## src/rtl/hs_port_arbiter.sv

```systemverilog
// Arbitrates the high-score RAM port between the CPU and queued bridge accesses.
// Optional HS_HALT_LOCK_EN adds halt_lock for exclusive bridge access.
module hs_port_arbiter #(
  parameter int QDEPTH         = 4,
  parameter int MAX_CPU_STREAK = 8
) (
  input  logic                      jb_core_clk,
  input  logic                      reset_n,
  input  logic                      cpu_req,
  input  logic                      cpu_we,
  input  logic [11:0]               cpu_addr,
  input  logic [7:0]                cpu_wdata,
  output logic                      cpu_ready,
  output logic [7:0]                cpu_rdata,
  output logic                      cpu_rvalid,
  input  logic                      hs_valid,
  input  logic                      hs_we,
  input  logic [11:0]               hs_addr,
  input  logic [7:0]                hs_wdata,
`ifdef HS_HALT_LOCK_EN
  input  logic                      halt_lock,
`endif
  output logic [7:0]                hs_rdata,
  output logic                      hs_rvalid,
  output logic                      hs_overflow,
  output logic [$clog2(QDEPTH):0]   hs_level,
  output logic [11:0]               ram_addr,
  output logic                      ram_we,
  output logic [7:0]                ram_wdata,
  input  logic [7:0]                ram_rdata
);

  localparam int AW = $clog2(QDEPTH);
  localparam int SW = $clog2(MAX_CPU_STREAK + 1);

  typedef enum logic {OWN_CPU = 1'b0, OWN_HS = 1'b1} owner_e;

  logic [11:0]   r_q_addr  [QDEPTH];
  logic [7:0]    r_q_wdata [QDEPTH];
  logic          r_q_we    [QDEPTH];
  logic [AW-1:0] r_wr_ptr;
  logic [AW-1:0] r_rd_ptr;
  logic [AW:0]   r_count;
  logic [SW-1:0] r_streak;
  logic          r_overflow;
  logic [11:0]   r_last_addr;
  logic [7:0]    r_last_wdata;
  logic          r_rd_valid;
  owner_e        r_rd_owner;
  logic [7:0]    r_hs_rdata;

  logic          w_empty;
  logic          w_full;
  logic          w_lock;
  logic          w_grant_cpu;
  logic          w_grant_hs;
  logic          w_push_ok;
  logic          w_drop;
  logic          w_cpu_ret;
  logic          w_hs_ret;
  logic [11:0]   w_head_addr;
  logic [7:0]    w_head_wdata;
  logic          w_head_we;

`ifdef HS_HALT_LOCK_EN
  assign w_lock = halt_lock;
`else
  assign w_lock = 1'b0;
`endif

  assign w_empty      = (r_count == '0);
  assign w_full       = (r_count == (AW+1)'(QDEPTH));
  assign w_head_addr  = r_q_addr[r_rd_ptr];
  assign w_head_wdata = r_q_wdata[r_rd_ptr];
  assign w_head_we    = r_q_we[r_rd_ptr];

  always_comb begin
    w_grant_cpu = 1'b0;
    w_grant_hs  = 1'b0;
    if (reset_n) begin
      if (w_lock)                                  w_grant_hs  = !w_empty;
      else if (w_empty)                            w_grant_cpu = cpu_req;
      else if (!cpu_req)                           w_grant_hs  = 1'b1;
      else if (r_streak == SW'(MAX_CPU_STREAK))    w_grant_hs  = 1'b1;
      else                                         w_grant_cpu = 1'b1;
    end
  end

  // A push into a full queue survives only when the head leaves this cycle.
  assign w_push_ok = hs_valid && (!w_full || w_grant_hs);
  assign w_drop    = hs_valid &&  w_full && !w_grant_hs;

  always_comb begin
    ram_addr  = r_last_addr;
    ram_wdata = r_last_wdata;
    ram_we    = 1'b0;
    if (w_grant_cpu) begin
      ram_addr  = cpu_addr;
      ram_wdata = cpu_wdata;
      ram_we    = cpu_we;
    end else if (w_grant_hs) begin
      ram_addr  = w_head_addr;
      ram_wdata = w_head_wdata;
      ram_we    = w_head_we;
    end
  end

  always_ff @(posedge jb_core_clk) begin
    if (w_push_ok) begin
      r_q_addr[r_wr_ptr]  <= hs_addr;
      r_q_wdata[r_wr_ptr] <= hs_wdata;
      r_q_we[r_wr_ptr]    <= hs_we;
    end
  end

  always_ff @(posedge jb_core_clk) begin
    if (!reset_n) begin
      r_wr_ptr     <= '0;
      r_rd_ptr     <= '0;
      r_count      <= '0;
      r_streak     <= '0;
      r_overflow   <= 1'b0;
      r_last_addr  <= '0;
      r_last_wdata <= '0;
      r_rd_valid   <= 1'b0;
      r_rd_owner   <= OWN_CPU;
      r_hs_rdata   <= '0;
    end else begin
      if (w_push_ok)  r_wr_ptr <= r_wr_ptr + 1'b1;
      if (w_grant_hs) r_rd_ptr <= r_rd_ptr + 1'b1;
      case ({w_push_ok, w_grant_hs})
        2'b10:   r_count <= r_count + 1'b1;
        2'b01:   r_count <= r_count - 1'b1;
        default: r_count <= r_count;
      endcase
      r_overflow <= r_overflow | w_drop;
      if (w_empty || w_grant_hs)
        r_streak <= '0;
      else if (w_grant_cpu && (r_streak != SW'(MAX_CPU_STREAK)))
        r_streak <= r_streak + 1'b1;
      if (w_grant_cpu || w_grant_hs) begin
        r_last_addr  <= ram_addr;
        r_last_wdata <= ram_wdata;
      end
      r_rd_valid <= (w_grant_cpu && !cpu_we) || (w_grant_hs && !w_head_we);
      r_rd_owner <= w_grant_hs ? OWN_HS : OWN_CPU;
      if (w_hs_ret) r_hs_rdata <= ram_rdata;
    end
  end

  // Return steering is gated by reset_n so a read killed by reset never reports.
  assign w_cpu_ret = reset_n && r_rd_valid && (r_rd_owner == OWN_CPU);
  assign w_hs_ret  = reset_n && r_rd_valid && (r_rd_owner == OWN_HS);

  assign cpu_ready   = w_grant_cpu;
  assign cpu_rvalid  = w_cpu_ret;
  assign cpu_rdata   = w_cpu_ret ? ram_rdata : '0;
  assign hs_rvalid   = w_hs_ret;
  assign hs_rdata    = !reset_n ? '0 : (w_hs_ret ? ram_rdata : r_hs_rdata);
  assign hs_overflow = r_overflow;
  assign hs_level    = r_count;

endmodule

```

## config.mk

```make
export PLATFORM = ihp-sg13g2
export DESIGN_NAME = hs_port_arbiter
export DESIGN_NICKNAME = d
export VERILOG_FILES = /design/src/rtl/hs_port_arbiter.sv
export SDC_FILE = /design/constraint.sdc
export NUM_CORES = 1
export LEC_CHECK = 0
export ABC_AREA = 0
export BUFFER_PORTS_ARGS = -buffer_cell sg13g2_buf_2
export CAP_MARGIN = 20
export CORE_MARGIN = 20
export CORE_UTILIZATION = 37
export DETAILED_ROUTE_END_ITERATION = 7
export PLACE_DENSITY = 0.63
export SYNTH_ARGS = -nofsm -noshare
export SYNTH_HDL_FRONTEND = slang
export SYNTH_SLANG_ARGS = --single-unit
```

## constraint.sdc

```tcl
create_clock -name jb_core_clk -period 2.45 [get_ports jb_core_clk]
set_input_delay 0.245 -clock jb_core_clk [delete_from_list [all_inputs] [get_ports jb_core_clk]]
set_output_delay 0.245 -clock jb_core_clk [all_outputs]
set_load 0.02 [all_outputs]
```

## ihp-sg13g2_excerpts/config.mk

```make
# Some lines of ihp-sg13g2/config.mk
# A value set with ?= is a default, which the design's own settings replace.
export DONT_USE_CELLS += \
sg13g2_lgcp_1 \
sg13g2_sighold \
sg13g2_slgcp_1 \
sg13g2_dfrbp_2
export IO_PLACER_V ?= Metal2
export IO_PLACER_H ?= Metal3
export MIN_ROUTING_LAYER    ?= Metal2
export MAX_ROUTING_LAYER    ?= Metal5
```

## ihp-sg13g2_excerpts/tech.lef

```lef
# Some lines of ihp-sg13g2/lef/sg13g2_tech.lef
LAYER Metal2
  TYPE ROUTING ;
  DIRECTION VERTICAL ;
  PITCH 0.48 ;
  WIDTH 0.20 ;
END Metal2
LAYER Metal3
  TYPE ROUTING ;
  DIRECTION HORIZONTAL ;
  PITCH 0.42 ;
  WIDTH 0.20 ;
END Metal3
LAYER Metal4
  TYPE ROUTING ;
  DIRECTION VERTICAL ;
  PITCH 0.48 ;
  WIDTH 0.20 ;
END Metal4
LAYER Metal5
  TYPE ROUTING ;
  DIRECTION HORIZONTAL ;
  PITCH 0.42 ;
  WIDTH 0.20 ;
END Metal5
# Some lines of ihp-sg13g2/lef/sg13g2_stdcell.lef
SITE CoreSite
  CLASS CORE ;
  SIZE 0.48 BY 3.78 ;
END CoreSite
```

## ihp-sg13g2_excerpts/setRC.tcl

```tcl
# Some lines of ihp-sg13g2/setRC.tcl
# Resistance in kohm and capacitance in pF, per um of wire. Final timing uses extracted values instead.
set_layer_rc -layer Metal2 -resistance 2.53519E-03 -capacitance 1.69121E-04
set_layer_rc -layer Metal3 -resistance 1.54329E-03 -capacitance 1.82832E-04
set_layer_rc -layer Metal4 -resistance 6.31424E-04 -capacitance 1.66454E-04
set_layer_rc -layer Metal5 -resistance 6.84051E-04 -capacitance 8.57431E-05
set_wire_rc -signal -resistance 2.07259E-03 -capacitance 1.73072E-04
set_wire_rc -clock -resistance 2.48603E-03 -capacitance 1.44812E-04
```

## ihp-sg13g2_excerpts/cells.lib

```liberty
/* Excerpt of the cell library that the flow read, with its values unchanged. It holds, for a
   selection of cell families, the type with the most total area after synthesis of run 1. Some
   cells of the worst setup path after layout of run 1 are included. Delay tables are given for some
   arcs of that path. The other tables are samples, cut to their first index points. Other cells,
   attributes and tables are omitted. */
/* ihp-sg13g2/lib/sg13g2_stdcell_typ_1p20V_25C.lib */
library (sg13g2_stdcell_typ_1p20V_25C) {
  delay_model : table_lookup;
  capacitive_load_unit (1,pf);
  leakage_power_unit : "1pW";
  time_unit : "1ns";
  voltage_unit : "1V";
  nom_temperature : 25;
  nom_voltage : 1.2;
  operating_conditions (sg13g2_stdcell_typ_1p20V_25C) {
    process : 1;
    temperature : 25;
    voltage : 1.2;
  }
  lu_table_template (TIMING_DELAY_7x7ds1) {
    variable_1 : input_net_transition;
    variable_2 : total_output_net_capacitance;
  }
  power_lut_template (passive_POWER_7x1ds1) {
    variable_1 : input_transition_time;
  }
  cell (sg13g2_a21o_1) {
    area : 12.7008;
    cell_leakage_power : 158.296;
    pin (X) {
      direction : "output";
      function : "((A1*A2)+B1)";
      max_capacitance : 0.3;
    }
    pin (A1) {
      direction : "input";
      capacitance : 0.00271758;
      rise_capacitance : 0.00270998;
      fall_capacitance : 0.00272519;
    }
    pin (A2) {
      direction : "input";
      capacitance : 0.00280734;
      rise_capacitance : 0.00285139;
      fall_capacitance : 0.00276328;
    }
    pin (B1) {
      direction : "input";
      capacitance : 0.00263163;
      rise_capacitance : 0.00269596;
      fall_capacitance : 0.00256731;
    }
  }
  cell (sg13g2_buf_2) {
    area : 9.072;
    pin (X) {
      direction : "output";
      function : "A";
      max_capacitance : 0.6;
      timing () {
        related_pin : "A";
        timing_sense : positive_unate;
        timing_type : combinational;
        cell_rise (TIMING_DELAY_7x7ds1) {
          index_1 ("0.0186, 0.0966, 0.174, 0.3294, 0.6408, 1.263, 2.5074");
          index_2 ("0.001, 0.0468, 0.078, 0.1296, 0.216, 0.36, 0.6");
          values ( \
            "0.0560683, 0.126202, 0.169967, 0.241918, 0.362315, 0.562233, 0.895548", \
            "0.0935084, 0.164723, 0.20844, 0.280341, 0.400506, 0.601202, 0.934418", \
            "0.117733, 0.190429, 0.234213, 0.306203, 0.42641, 0.626761, 0.960431", \
            "0.152792, 0.229717, 0.272788, 0.344359, 0.46425, 0.664215, 0.997503", \
            "0.200937, 0.287749, 0.330368, 0.401223, 0.520785, 0.719891, 1.05289", \
            "0.26609, 0.368462, 0.411913, 0.48229, 0.601108, 0.800279, 1.13212", \
            "0.354724, 0.48041, 0.528316, 0.600564, 0.719995, 0.917843, 1.24889" \
          );
        }
      }
    }
    pin (A) {
      direction : "input";
      capacitance : 0.00261926;
      rise_capacitance : 0.002663;
      fall_capacitance : 0.00257552;
    }
  }
  cell (sg13g2_dfrbpq_1) {
    area : 48.9888;
    cell_leakage_power : 510.516;
    pin (Q) {
      direction : "output";
      function : "IQ";
      max_capacitance : 0.3;
      timing () {
        related_pin : "CLK";
        timing_sense : non_unate;
        timing_type : rising_edge;
        cell_fall (TIMING_DELAY_7x7ds1) {
          index_1 ("0.0186, 0.0966, 0.174, 0.3294, 0.6408, 1.263, 2.5074");
          index_2 ("0.001, 0.0234, 0.039, 0.0648, 0.108, 0.18, 0.3");
          values ( \
            "0.154285, 0.209118, 0.243731, 0.300859, 0.396453, 0.555453, 0.820278", \
            "0.191894, 0.246853, 0.281603, 0.338701, 0.434144, 0.593605, 0.857955", \
            "0.217177, 0.272107, 0.306819, 0.363899, 0.459339, 0.618299, 0.883161", \
            "0.253708, 0.308658, 0.343414, 0.400468, 0.495945, 0.654813, 0.919667", \
            "0.304544, 0.359502, 0.394272, 0.451322, 0.546755, 0.705678, 0.97054", \
            "0.373717, 0.428682, 0.463415, 0.520528, 0.615938, 0.774976, 1.03977", \
            "0.460282, 0.51517, 0.549932, 0.607023, 0.702482, 0.861511, 1.12629" \
          );
        }
      }
    }
    pin (CLK) {
      direction : "input";
      capacitance : 0.00276968;
      rise_capacitance : 0.00296935;
      fall_capacitance : 0.00253673;
      internal_power () {
        rise_power (passive_POWER_7x1ds1) {
          index_1 ("0.0186, 0.0966");
          values ( \
            "0.0110468, 0.0106605" \
          );
        }
      }
    }
    pin (D) {
      direction : "input";
      capacitance : 0.00141962;
      rise_capacitance : 0.00140953;
      fall_capacitance : 0.00142972;
    }
    pin (RESET_B) {
      direction : "input";
      capacitance : 0.00508666;
      rise_capacitance : 0.00509659;
      fall_capacitance : 0.00507838;
    }
    ff (IQ,IQN) {
      clear : "RESET_B'";
      clocked_on : "CLK";
      next_state : "D";
    }
  }
  cell (sg13g2_mux2_1) {
    area : 18.144;
    cell_leakage_power : 246.339;
    pin (X) {
      direction : "output";
      function : "(!S*A0)+(S*A1)";
      max_capacitance : 0.3;
    }
    pin (A0) {
      direction : "input";
      capacitance : 0.00278055;
      rise_capacitance : 0.00282301;
      fall_capacitance : 0.00273808;
    }
    pin (A1) {
      direction : "input";
      capacitance : 0.00288461;
      rise_capacitance : 0.0029269;
      fall_capacitance : 0.00284232;
    }
    pin (S) {
      direction : "input";
      capacitance : 0.00505031;
      rise_capacitance : 0.00509659;
      fall_capacitance : 0.00500403;
    }
  }
  cell (sg13g2_nand3_1) {
    area : 9.072;
    cell_leakage_power : 87.1848;
    pin (Y) {
      direction : "output";
      function : "!(A*B*C)";
      max_capacitance : 0.3;
    }
    pin (A) {
      direction : "input";
      capacitance : 0.00287977;
      rise_capacitance : 0.00291574;
      fall_capacitance : 0.0028438;
    }
    pin (B) {
      direction : "input";
      capacitance : 0.00300949;
      rise_capacitance : 0.00311491;
      fall_capacitance : 0.00290407;
    }
    pin (C) {
      direction : "input";
      capacitance : 0.00297917;
      rise_capacitance : 0.00310025;
      fall_capacitance : 0.00285809;
    }
  }
  cell (sg13g2_o21ai_1) {
    area : 9.072;
    pin (Y) {
      direction : "output";
      function : "!((A1+A2)*B1)";
      max_capacitance : 0.3;
      timing () {
        related_pin : "A2";
        timing_sense : negative_unate;
        timing_type : combinational;
        cell_rise (TIMING_DELAY_7x7ds1) {
          index_1 ("0.0186, 0.0966, 0.174, 0.3294, 0.6408, 1.263, 2.5074");
          index_2 ("0.001, 0.0234, 0.039, 0.0648, 0.108, 0.18, 0.3");
          values ( \
            "0.0584838, 0.216364, 0.323736, 0.501108, 0.797254, 1.29094, 2.11355", \
            "0.0878974, 0.251992, 0.359716, 0.537206, 0.834034, 1.32767, 2.1505", \
            "0.108542, 0.286795, 0.394957, 0.572486, 0.869307, 1.3633, 2.186", \
            "0.138326, 0.351492, 0.466028, 0.646014, 0.942668, 1.43697, 2.25916", \
            "0.182284, 0.454787, 0.590403, 0.787454, 1.09313, 1.58775, 2.4096", \
            "0.246029, 0.602823, 0.773941, 1.01491, 1.36082, 1.8818, 2.7062", \
            "0.341258, 0.812032, 1.03885, 1.34698, 1.78162, 2.39048, 3.28783" \
          );
        }
      }
    }
    pin (A1) {
      direction : "input";
      capacitance : 0.00337155;
      rise_capacitance : 0.00346418;
      fall_capacitance : 0.00327892;
    }
    pin (A2) {
      direction : "input";
      capacitance : 0.0033406;
      rise_capacitance : 0.00352754;
      fall_capacitance : 0.00315366;
    }
    pin (B1) {
      direction : "input";
      capacitance : 0.00320963;
      rise_capacitance : 0.00329962;
      fall_capacitance : 0.00311964;
    }
  }
}
```

The excerpt's cells in the synthesized netlist of run 1
{"cell": "dfrbpq_1", "n": 128, "area_um2": 6270.6}
{"cell": "mux2_1", "n": 83, "area_um2": 1506.0}
{"cell": "a21o_1", "n": 44, "area_um2": 558.8}
{"cell": "nand3_1", "n": 36, "area_um2": 326.6}
{"cell": "o21ai_1", "n": 35, "area_um2": 317.5}
{"cell": "buf_2", "n": 5, "area_um2": 45.4}
{"cell": "other types (27)", "n": 161, "area_um2": 2289.8}
{"cell": "total", "n": 492, "area_um2": 11314.6}

Cell delays on the worst setup path of the routed design of run 1
Extracted parasitics: loads include the wires, and delays are computed at the effective capacitance, not at the whole load.
{"block": "layout_launch", "kind": "flip-flop to output port", "launch_clock_arrival_ns": 0.3677}
{"cell": "dfrbpq_1", "arc": "CLK to Q", "edge_in_out": "rise to fall", "wire_delay_in_ns": 0.0000, "in_slew_ns": 0.0242, "load_cap_pF": 0.0216, "arc_delay_ns": 0.2073, "t_out_ns": 0.5750}
{"cell": "buf_1", "arc": "A to X", "edge_in_out": "fall to fall", "wire_delay_in_ns": 0.0003, "in_slew_ns": 0.0740, "load_cap_pF": 0.0225, "arc_delay_ns": 0.1299, "t_out_ns": 0.7052}
{"cell": "or3_1", "arc": "A to X", "edge_in_out": "fall to fall", "wire_delay_in_ns": 0.0002, "in_slew_ns": 0.0780, "load_cap_pF": 0.0289, "arc_delay_ns": 0.2419, "t_out_ns": 0.9473}
{"cell": "o21ai_1", "arc": "A2 to Y", "edge_in_out": "fall to rise", "wire_delay_in_ns": 0.0002, "in_slew_ns": 0.1086, "load_cap_pF": 0.0547, "arc_delay_ns": 0.4726, "t_out_ns": 1.4202}
{"cell": "buf_1", "arc": "A to X", "edge_in_out": "rise to rise", "wire_delay_in_ns": 0.0005, "in_slew_ns": 0.5537, "load_cap_pF": 0.0374, "arc_delay_ns": 0.2747, "t_out_ns": 1.6954}
{"cell": "a21o_1", "arc": "A2 to X", "edge_in_out": "rise to rise", "wire_delay_in_ns": 0.0004, "in_slew_ns": 0.1601, "load_cap_pF": 0.0098, "arc_delay_ns": 0.1658, "t_out_ns": 1.8616}
{"cell": "buf_2", "arc": "A to X", "edge_in_out": "rise to rise", "wire_delay_in_ns": 0.0002, "in_slew_ns": 0.0543, "load_cap_pF": 0.0239, "arc_delay_ns": 0.1084, "t_out_ns": 1.9702}
{"block": "layout_capture", "t_arrival_ns": 1.9704, "required_ns": 2.2050, "slack_ns": 0.2346}

==> reports/qor.csv, run 1 <==
stage,metric,value,unit
timing,Worst-Margin Slew,0.554,ns
timing,Final setup viols,0,
critical_path,CP Capture Type,output port,
timing,Final Critical Period,2.22,ns
floorplan,Die Height,215,µm
timing,Setup Total Neg Slack,0,ns
timing,Worst Skew,0.00662,ns
pwr,Max IR drop VDD,3.20,mV
critical_path,critical path class,flip-flop to output port,
final_layout,share of layout cells above drive strength 1,20.3,%
logic_synthesis,synth warn,1,
clock_network,CTS tree,built,
global_routing,grt total ovfl,0,
timing,max-fanout violation count,1,
logic_synthesis,Mean Syn Cell Area,23.0,µm²
logic_synthesis,Yosys cell types,33,
floorplan,# Taps,0,
clock_network,"Clk Latency, worst-skew pair",0.37,ns
floorplan,# IOs,98,
clock_network,Num CTS Buffers,49,
floorplan,area of the core,0.0296,mm²
critical_path,Slowest cell on crit path,o21ai_1,
timing,Max Slew Vio Count,0,
placement,gpl congestion,0.484,
drt,DR pass1 iterations,4,
timing,endpoints failing hold,0,
timing,Final Cycle Share,90.4,%
clock_network,H-tree levels,5,
drt,detailed-route via count,4246,
floorplan,die area,0.0462,mm²
critical_path,CP bufs+invs,3,
clock_network,Post-CTS Resized,0,
outcome,failing checks,max-fanout violations,
final_layout,most frequent cells in the layout,"dfrbpq_1 (128), tiehi (128), buf_2 (100)",
clock_network,hold_buf cts,0,
drt,DR vias/cell,5.56,
floorplan,Starting Density,38.2,%
clock_network,Post CTS Setup Buffer Count,0,
timing,Peak Freq,451,MHz
final_layout,Layout area overhead,26.4,%
critical_path,critical-path cell list,buf_1 > or3_1 > o21ai_1 > buf_1 > a21o_1 > buf_2,
drt,Starting DRT DRC Count,144,
global_routing,pin count of the biggest net entering global routing,17,
clock_network,CTS Buffer Depth,3,
placement,Final HPWL DP,16200,µm
logic_synthesis,Netlist Area Pre-Place,0.0113,mm²
global_routing,vias in the first global route,4689,
critical_path,CP max stage delay,0.47,ns
critical_path,Worst Path Max Fanout,8,
drt,wire length per cell,27.4,µm
final_layout,"Non-Filler Cell Area, Final",0.0143,mm²
final_layout,ant diodes,0,
logic_synthesis,"Top FF cell, synth",dfrbpq_1,
clock_network,Worst-path clk slew,0.02,ns
logic_synthesis,synthesized instance count,492,
floorplan,Rows,45,
pwr,leakage,1060,nW
logic_synthesis,Synth Register Bits,128,
critical_path,Setup crit start kind,flip-flop,
drt,DRT Wirelength,21000,µm
placement,dpl cell area,0.0128,mm²
critical_path,Crit path max-delay family,compound AO/OA/AOI/OAI gates,
placement,PortBufs,97,
clock_network,Sink Count,128,
timing,RSZ-0062 raised after global routing,false,
clock_network,CTS Root Cell,buf_8,
timing,Slew headroom,77.9,%
critical_path,CP dominant cell by count,buf_1,
final_layout,nets,820,
critical_path,Worst EP required,2.20,ns
floorplan,Die Wd,215,µm
pwr,power per cell area,489,mW/mm²
job,# Max-Cap Violations,0,
drt,post-route ant nets,0,
logic_synthesis,"Seq/Total Area, Yosys",55.4,%
drt,# DRC,0,
hold_path,worst hold path type,input port to flip-flop,
outcome,outcome,"finished, violations left",
global_routing,initial antenna violation count,0,
critical_path,CP Data Arrival Time,1.97,ns
global_routing,first-pass GRT wire length,32500,µm
global_routing,gr usage total,6.26,%
cell type report:
class | count | area (µm²)
Fill cell | 1675 | 15300
Inverter | 13 | 70.8
Tie cell | 128 | 929
Timing Repair Buffer | 138 | 1180
Clock buffer | 49 | 1500
Multi-Input combinational cell | 308 | 4350
Sequential cell | 128 | 6270
cells by family (layout without fill, tap and decap cells):
group | count (synthesis) | in the layout | synth area share (%)
other | 1 | 128 | 0.0641
XOR/XNOR | 8 | 8 | 1.03
flip-flops | 128 | 128 | 55.4
multiplexers | 105 | 105 | 20.6
AO/OA/AOI/OAI | 86 | 86 | 8.40
AND/OR/NAND/NOR | 109 | 109 | 8.43
buffers and inverters | 55 | 200 | 6.09
synthesized netlist by cell type, types with 2 or more instances:
library cell / n / area (µm²)
a21o_1: 44 / 559
a21oi_1: 5 / 45.4
and2_1: 5 / 45.4
and3_1: 2 / 25.4
buf_1: 23 / 167
buf_16: 6 / 272
buf_2: 5 / 45.4
buf_4: 6 / 87.1
buf_8: 2 / 47.2
dfrbpq_1: 128 / 6270
inv_1: 13 / 70.8
mux2_1: 83 / 1510
mux4_1: 21 / 800
nand2_1: 25 / 181
nand3_1: 36 / 327
nand3b_1: 3 / 38.1
nor2_1: 15 / 109
nor2b_1: 3 / 27.2
nor3_1: 13 / 118
o21ai_1: 35 / 318
xnor2_1: 4 / 58.1
xor2_1: 4 / 58.1
metal layers:
layer | share of wire [%] | GRT usage [%] | wire, µm | up-vias
Metal1 | - | - | - | 2309
Metal2 | 53 | 15.5 | 11000 | 1873
Metal3 | 45 | 10.1 | 9520 | 64
Metal4 | 1.9 | 0 | 407 | 0
Metal5 | 0 | 0 | 0 | -
worst paths after layout:
check / end / depth (start not counted) / startpoint / slack [ns]
setup / recovery: ram_addr[9] / 6 / hs_level[2]$_SDFFE_PN0P_ / 0.23
hold / removal: r_q_addr[1][3]$_DFFE_PP_ / 2 / hs_addr[3] / 0.1
hold reg to reg: r_hs_rdata[7]$_DFF_P_ / 2 / r_hs_rdata[7]$_DFF_P_ / 0.30
setup reg to reg: r_q_wdata[3][5]$_DFFE_PP_ / 7 / hs_level[0]$_SDFFE_PN0P_ / 0.56
state kept, by name, indices dropped and copies added, names as in the netlist, named ones only:
name / flops
r_q_addr: 48
r_q_wdata: 32
r_last_addr: 12
r_hs_rdata: 8
r_last_wdata: 8
r_q_we: 4
r_streak: 4
hs_level: 3
r_rd_ptr: 2
r_wr_ptr: 2
hs_overflow: 1
r_rd_owner: 1
r_rd_valid: 1
power by group:
part / switching (mW) / total, mW / internal (mW)
logic: 0.264 / 0.670 / 0.406
clock network: 0.762 / 2.69 / 1.93
registers: 0.170 / 3.64 / 3.47
total: 1.20 / 7.00 / 5.80
stage by stage:
| step | setup slack [ns] | hold slack (ns) | util [%] | total power, mW | std cells |
|---|---|---|---|---|---|
| after floorplan | 0.920 | 0.282 | - | 4.13 | 619 |
| after global placement | 0.646 | 0.295 | 43.2 | 4.30 | 715 |
| after detailed placement | 0.575 | 0.302 | 43.2 | 4.34 | 715 |
| after CTS | 0.203 | 0.0718 | 48.3 | 7.05 | 764 |
| after global routing | 0.0577 | 0.0680 | 48.3 | 7.25 | 764 |
| final | 0.235 | 0.0965 | 48.3 | 7.00 | 764 |
Note: power is estimated with default switching activity, not from simulation.
==> run 2, diff against run 1 <==
Settings changed: PLACE_DENSITY 0.63 to unset, PLACE_DENSITY_LB_ADDON set to 0.12.
==> run 2 against run 1 <==
  * The run still ends with max-fanout violations unresolved
  * First-iteration DRC count increased by 16%
  * Worst hold slack got worse by 0.0010 ns
  * Non-clock buffer count stayed put
  * Highest routed layer unchanged
  * Largest power group unchanged
  * Critical endpoint is now ram_addr[10]
==> reports/qor.csv, run 2 (synthesized netlist as in run 1, its figures left out) <==
stage,metric,value,unit
clock_network,"Clk Latency, worst-skew pair",0.37,ns
timing,Final setup viols,0,
floorplan,Starting Density,38.2,%
drt,post-route ant nets,0,
timing,Worst-Margin Slew,0.502,ns
drt,wire length per cell,27.6,µm
floorplan,Rows,45,
final_layout,Top Registers,"r_q_addr x48, r_q_wdata x32, r_last_addr x12",
pwr,Max IR drop VDD,4.43,mV
final_layout,Layout area overhead,26.4,%
clock_network,CTS Buffer Depth,3,
floorplan,# IOs,98,
drt,WL Metal2,10700,µm
placement,Setup WS pre-CTS,0.615,ns
outcome,failing checks,max-fanout violations,
drt,# DRC,0,
drt,DR pass1 iterations,4,
final_layout,Largest register FFs,48,
clock_network,Post-CTS Resized,0,
global_routing,gr usage total,6.26,%
drt,Metal3 WL,10300,µm
timing,RSZ-0062 raised after global routing,false,
global_routing,initial antenna violation count,0,
pwr,sequential power share,51.8,%
timing,Worst Skew,0.00498,ns
timing,Peak Freq,483,MHz
critical_path,Worst Path Max Fanout,8,
global_routing,first-pass GRT wire length,32500,µm
clock_network,Num CTS Buffers,49,
final_layout,ant diodes,0,
pwr,Sw Pwr,1.19,mW
drt,detailed-route via count,4243,
global_routing,pin count of the biggest net entering global routing,17,
placement,gpl congestion,0.478,
timing,endpoints failing hold,0,
floorplan,die area,0.0462,mm²
final_layout,share of layout cells above drive strength 1,20.0,%
drt,routed wl Metal4,109,µm
hold_path,worst hold path type,input port to flip-flop,
timing,Max Slew Vio Count,0,
placement,PortBufs,97,
critical_path,critical path class,flip-flop to output port,
placement,Final HPWL DP,16000,µm
final_layout,most frequent cells in the layout,"dfrbpq_1 (128), tiehi (128), buf_2 (97)",
critical_path,CP Capture Type,output port,
global_routing,grt total ovfl,0,
final_layout,"Non-Filler Cell Area, Final",0.0143,mm²
pwr,Net Sw Frac,17.0,%
floorplan,Die Height,215,µm
floorplan,Die Wd,215,µm
clock_network,CTS tree,built,
clock_network,Sink Count,128,
timing,max-fanout violation count,1,
pwr,cell internal pwr,5.80,mW
clock_network,Worst-path clk slew,0.02,ns
timing,Final Critical Period,2.07,ns
timing,Final Cycle Share,84.4,%
drt,DR vias/cell,5.55,
critical_path,Setup crit start kind,flip-flop,
critical_path,Worst EP required,2.20,ns
hold_path,Hold Crit Start,hs_wdata[1],
clock_network,Post CTS Setup Buffer Count,0,
job,# Max-Cap Violations,0,
pwr,Logic pwr share,9.7,%
timing,Slew headroom,80.0,%
final_layout,filler cell count,1691,
floorplan,area of the core,0.0296,mm²
critical_path,CP Data Arrival Time,1.82,ns
drt,Starting DRT DRC Count,167,
critical_path,r2r startpoint,r_streak[1]$_SDFFE_PP0P_,
pwr,power per cell area,489,mW/mm²
final_layout,Top reg by flops,r_q_addr,
clock_network,CTS Root Cell,buf_8,
timing,Setup Total Neg Slack,0,ns
pwr,clock share of power,38.5,%
pwr,Pwr Total,7.00,mW
global_routing,vias in the first global route,4760,
pwr,leakage,1050,nW
floorplan,# Taps,0,
outcome,outcome,"finished, violations left",
drt,DRT Wirelength,21100,µm
placement,dpl cell area,0.0128,mm²
final_layout,nets,820,
timing,final worst setup slack,0.381,ns
critical_path,Critical Path Source,hs_level[0]$_SDFFE_PN0P_,
clock_network,H-tree levels,5,
clock_network,hold_buf cts,0,
==> run 2: cell types whose count changed in the layout (fill, tap and decap cells not counted) <==
cell   change
buf_2      -3
buf_4      +1
buf_1      +2
==> run 2: layer usage <==
metal	GRT usage (%)	vias to the layer above	part of all wire, %
Metal1	-	2304	-
Metal2	14.4	1920	51
Metal3	10.9	19	49
Metal4	0	0	0.52
Metal5	0	-	0
==> run 2: power groups by stage <==
stage	sequential, mW	clock, mW	combinational (mW)
global route	3.67	2.84	0.747
floorplan	3.59	0	0.540
global placement	3.64	0	0.673
finish	3.63	2.69	0.676
CTS	3.63	2.73	0.688
detailed placement	3.65	0	0.680
==> run 2: cell type report <==
cell class / instances / area (µm²) / share of cell area [%]
clock buffer: 49 / 1500 / 10.5
inverter: 13 / 70.8 / 0.495
multi-input combinational: 308 / 4350 / 30.4
tie: 128 / 929 / 6.49
sequential: 128 / 6270 / 43.8
timing repair buffer: 138 / 1180 / 8.28
==> run 2: worst paths after layout <==
path,slack [ns],cells after the start,end
min,0.1,2,r_q_wdata[2][1]$_DFFE_PP_
max reg2reg,0.66,6,r_q_addr[2][10]$_DFFE_PP_
max,0.38,6,ram_addr[10]
min reg2reg,0.30,2,r_hs_rdata[6]$_DFF_P_
==> run 2: stage by stage <==
| step | hold slack [ns] | cells | util, % |
|---|---|---|---|
| floorplan | 0.282 | 619 | - |
| global placement | 0.296 | 715 | 43.2 |
| detailed placement | 0.296 | 715 | 43.2 |
| CTS | 0.0737 | 764 | 48.3 |
| global route | 0.0713 | 764 | 48.3 |
| finish | 0.0955 | 764 | 48.3 |
==> run 2: worst max-delay path, cell delays in order (launching register included) <==
cell and delay, ns:
dfrbpq_1 0.17, buf_1 0.14, or3_1 0.26, o21ai_1 0.34
buf_1 0.27, a21o_1 0.17, buf_2 0.11
==> run 3, diff against run 2 <==
Clock period 2.45 ns to 2.05 ns, I/O delays scaled along.
==> run 3 against run 2 <==
  * The run still ends with max-fanout violations unresolved
  * Sequential share of layout area down 0.13 points
  * Sequential power rose by 20%
  * First-iteration DRC count down 1.8%
  * Non-clock buffer count is 3 higher
  * Combinational power up 21%
  * Routed wire length rose by 0.46%
  * Clock power up 20%
  * Die area is the same
  * Setup slack worse by 0.22 ns
  * Largest cell class unchanged
==> reports/qor.csv, run 3 (synthesized netlist as in run 1, its figures left out) <==
stage,metric,value,unit
pwr,leakage,1050,nW
global_routing,first-pass GRT wire length,32500,µm
critical_path,Critical Path Source,hs_level[0]$_SDFFE_PN0P_,
floorplan,Die Height,215,µm
global_routing,gr usage total,6.26,%
hold_path,Hold Crit Start,hs_addr[4],
clock_network,Worst-path clk slew,0.02,ns
pwr,Max IR drop VDD,14.5,mV
hold_path,worst hold path type,input port to flip-flop,
placement,Final HPWL DP,16100,µm
global_routing,initial antenna violation count,0,
timing,Final Cycle Share,92.0,%
timing,Worst-Margin Slew,0.517,ns
floorplan,# Taps,0,
final_layout,most frequent cells in the layout,"dfrbpq_1 (128), tiehi (128), buf_2 (108)",
pwr,power per cell area,583,mW/mm²
final_layout,Top reg by flops,r_q_addr,
clock_network,Num CTS Buffers,49,
drt,wire length per cell,27.6,µm
final_layout,share of layout cells above drive strength 1,21.8,%
timing,endpoints failing hold,0,
drt,DRT Wirelength,21200,µm
placement,PortBufs,97,
timing,Worst Skew,0.00553,ns
critical_path,Reg2Reg Setup Slack,0.34,ns
floorplan,Starting Density,38.2,%
timing,RSZ-0062 raised after global routing,false,
final_layout,Largest register FFs,48,
outcome,failing checks,max-fanout violations,
critical_path,Worst Path Max Fanout,8,
floorplan,area of the core,0.0296,mm²
final_layout,Top Registers,"r_q_addr x48, r_q_wdata x32, r_last_addr x12",
floorplan,die area,0.0462,mm²
timing,Final Critical Period,1.89,ns
job,# Max-Cap Violations,0,
clock_network,"Clk Latency, worst-skew pair",0.36,ns
drt,DR vias/cell,5.50,
drt,DR pass1 iterations,4,
critical_path,CP dominant cell by count,buf_1,
hold_path,Hold Path Depth,2,
drt,post-route ant nets,0,
hold_path,WHS Endpoint,r_q_addr[0][4]$_DFFE_PP_,
final_layout,ant diodes,0,
timing,Setup Total Neg Slack,0,ns
timing,Fin Hold WS,0.0593,ns
critical_path,Reg2Reg Depth,6,
critical_path,CP max stage delay,0.19,ns
pwr,Pwr Total,8.37,mW
critical_path,Worst EP required,1.85,ns
global_routing,vias in the first global route,4744,
floorplan,Rows,45,
timing,Max Slew Vio Count,0,
clock_network,Sink Count,128,
floorplan,# IOs,98,
outcome,outcome,"finished, violations left",
critical_path,CP bufs+invs,3,
drt,# DRC,0,
final_layout,nets,823,
timing,max-fanout violation count,1,
floorplan,Die Wd,215,µm
clock_network,hold_buf cts,0,
clock_network,CTS Root Cell,buf_8,
global_routing,grt total ovfl,0,
critical_path,Setup crit start kind,flip-flop,
critical_path,r2r startpoint,r_streak[1]$_SDFFE_PP0P_,
critical_path,CP Capture Type,output port,
drt,Starting DRT DRC Count,164,
critical_path,r2r endpoint,r_q_addr[2][8]$_DFFE_PP_,
timing,Slew headroom,79.4,%
critical_path,Crit path max-delay family,simple AND/OR/NAND/NOR gates,
drt,detailed-route via count,4216,
timing,Peak Freq,530,MHz
placement,gpl congestion,0.477,
final_layout,Layout area overhead,26.8,%
critical_path,Slowest cell on crit path,or3_2,
clock_network,H-tree levels,5,
clock_network,CTS tree,built,
timing,Final setup viols,0,
global_routing,pin count of the biggest net entering global routing,17,
critical_path,critical path class,flip-flop to output port,
critical_path,critical-path cell list,buf_1 > or3_2 > and2_2 > buf_1 > nand3_1 > o21ai_1 > a21o_1 > buf_2,
critical_path,CP Data Arrival Time,1.68,ns
clock_network,CTS Buffer Depth,3,
-- run 3: cell types whose count changed in the layout (fill, tap and decap cells not counted) --
| cell | before | now |
|---|---|---|
| buf_1 | 40 | 33 |
| or3_1 | 1 | 0 |
| and2_2 | 0 | 1 |
| a21o_2 | 0 | 2 |
| buf_4 | 1 | 0 |
| a21o_1 | 44 | 42 |
| and2_1 | 5 | 4 |
| buf_2 | 97 | 108 |
| or3_2 | 0 | 1 |
-- run 3: per-layer routing --
metal | routed length, µm | track usage, %
Metal5 | 0 | 0
Metal4 | 113 | 0.0484
Metal3 | 10300 | 11.0
Metal2 | 10800 | 14.3
-- run 3: how the worst max path moves through the flow --
stage | to | slack (ns) | cells after the start
after floorplan | ram_we | 0.56 | 8
after global placement | ram_addr[10] | 0.34 | 6
after detailed placement | r_q_wdata[3][1]$_DFFE_PP_ | 0.31 | 6
after CTS | ram_wdata[4] | 0.02 | 7
after global routing | ram_wdata[5] | 0.001 | 8
final | ram_wdata[5] | 0.16 | 8
-- run 3: power by group --
group | switching [mW] | internal [mW]
Combinational | 0.326 | 0.489
Clock | 0.909 | 2.31
Sequential | 0.193 | 4.14
Total | 1.43 | 6.94
-- run 3: repair_timing --
action	CTS	global route
setup buffers	3	0
pin swaps	1	0
setup endpoints to repair	16	17
gates resized for setup	0	7
-- run 3: cell type report --
type | count | area (µm²)
multi-input combinational | 308 | 4350
tie | 128 | 929
inverter | 13 | 70.8
fill | 1679 | 15300
clock buffer | 49 | 1500
timing repair buffer | 141 | 1220
sequential | 128 | 6270
-- run 3: per-stage QoR --
stage / setup slack [ns] / cell area [µm²] / util [%] / instances
2_1_floorplan: 0.560 / 12200 / - / 619
3_3_place_gp: 0.340 / 12800 / 43.2 / 715
3_5_place_dp: 0.310 / 12800 / 43.2 / 715
4_1_cts: 0.0157 / 14300 / 48.4 / 767
5_1_grt: 0.00109 / 14300 / 48.4 / 767
6_report: 0.164 / 14300 / 48.4 / 767
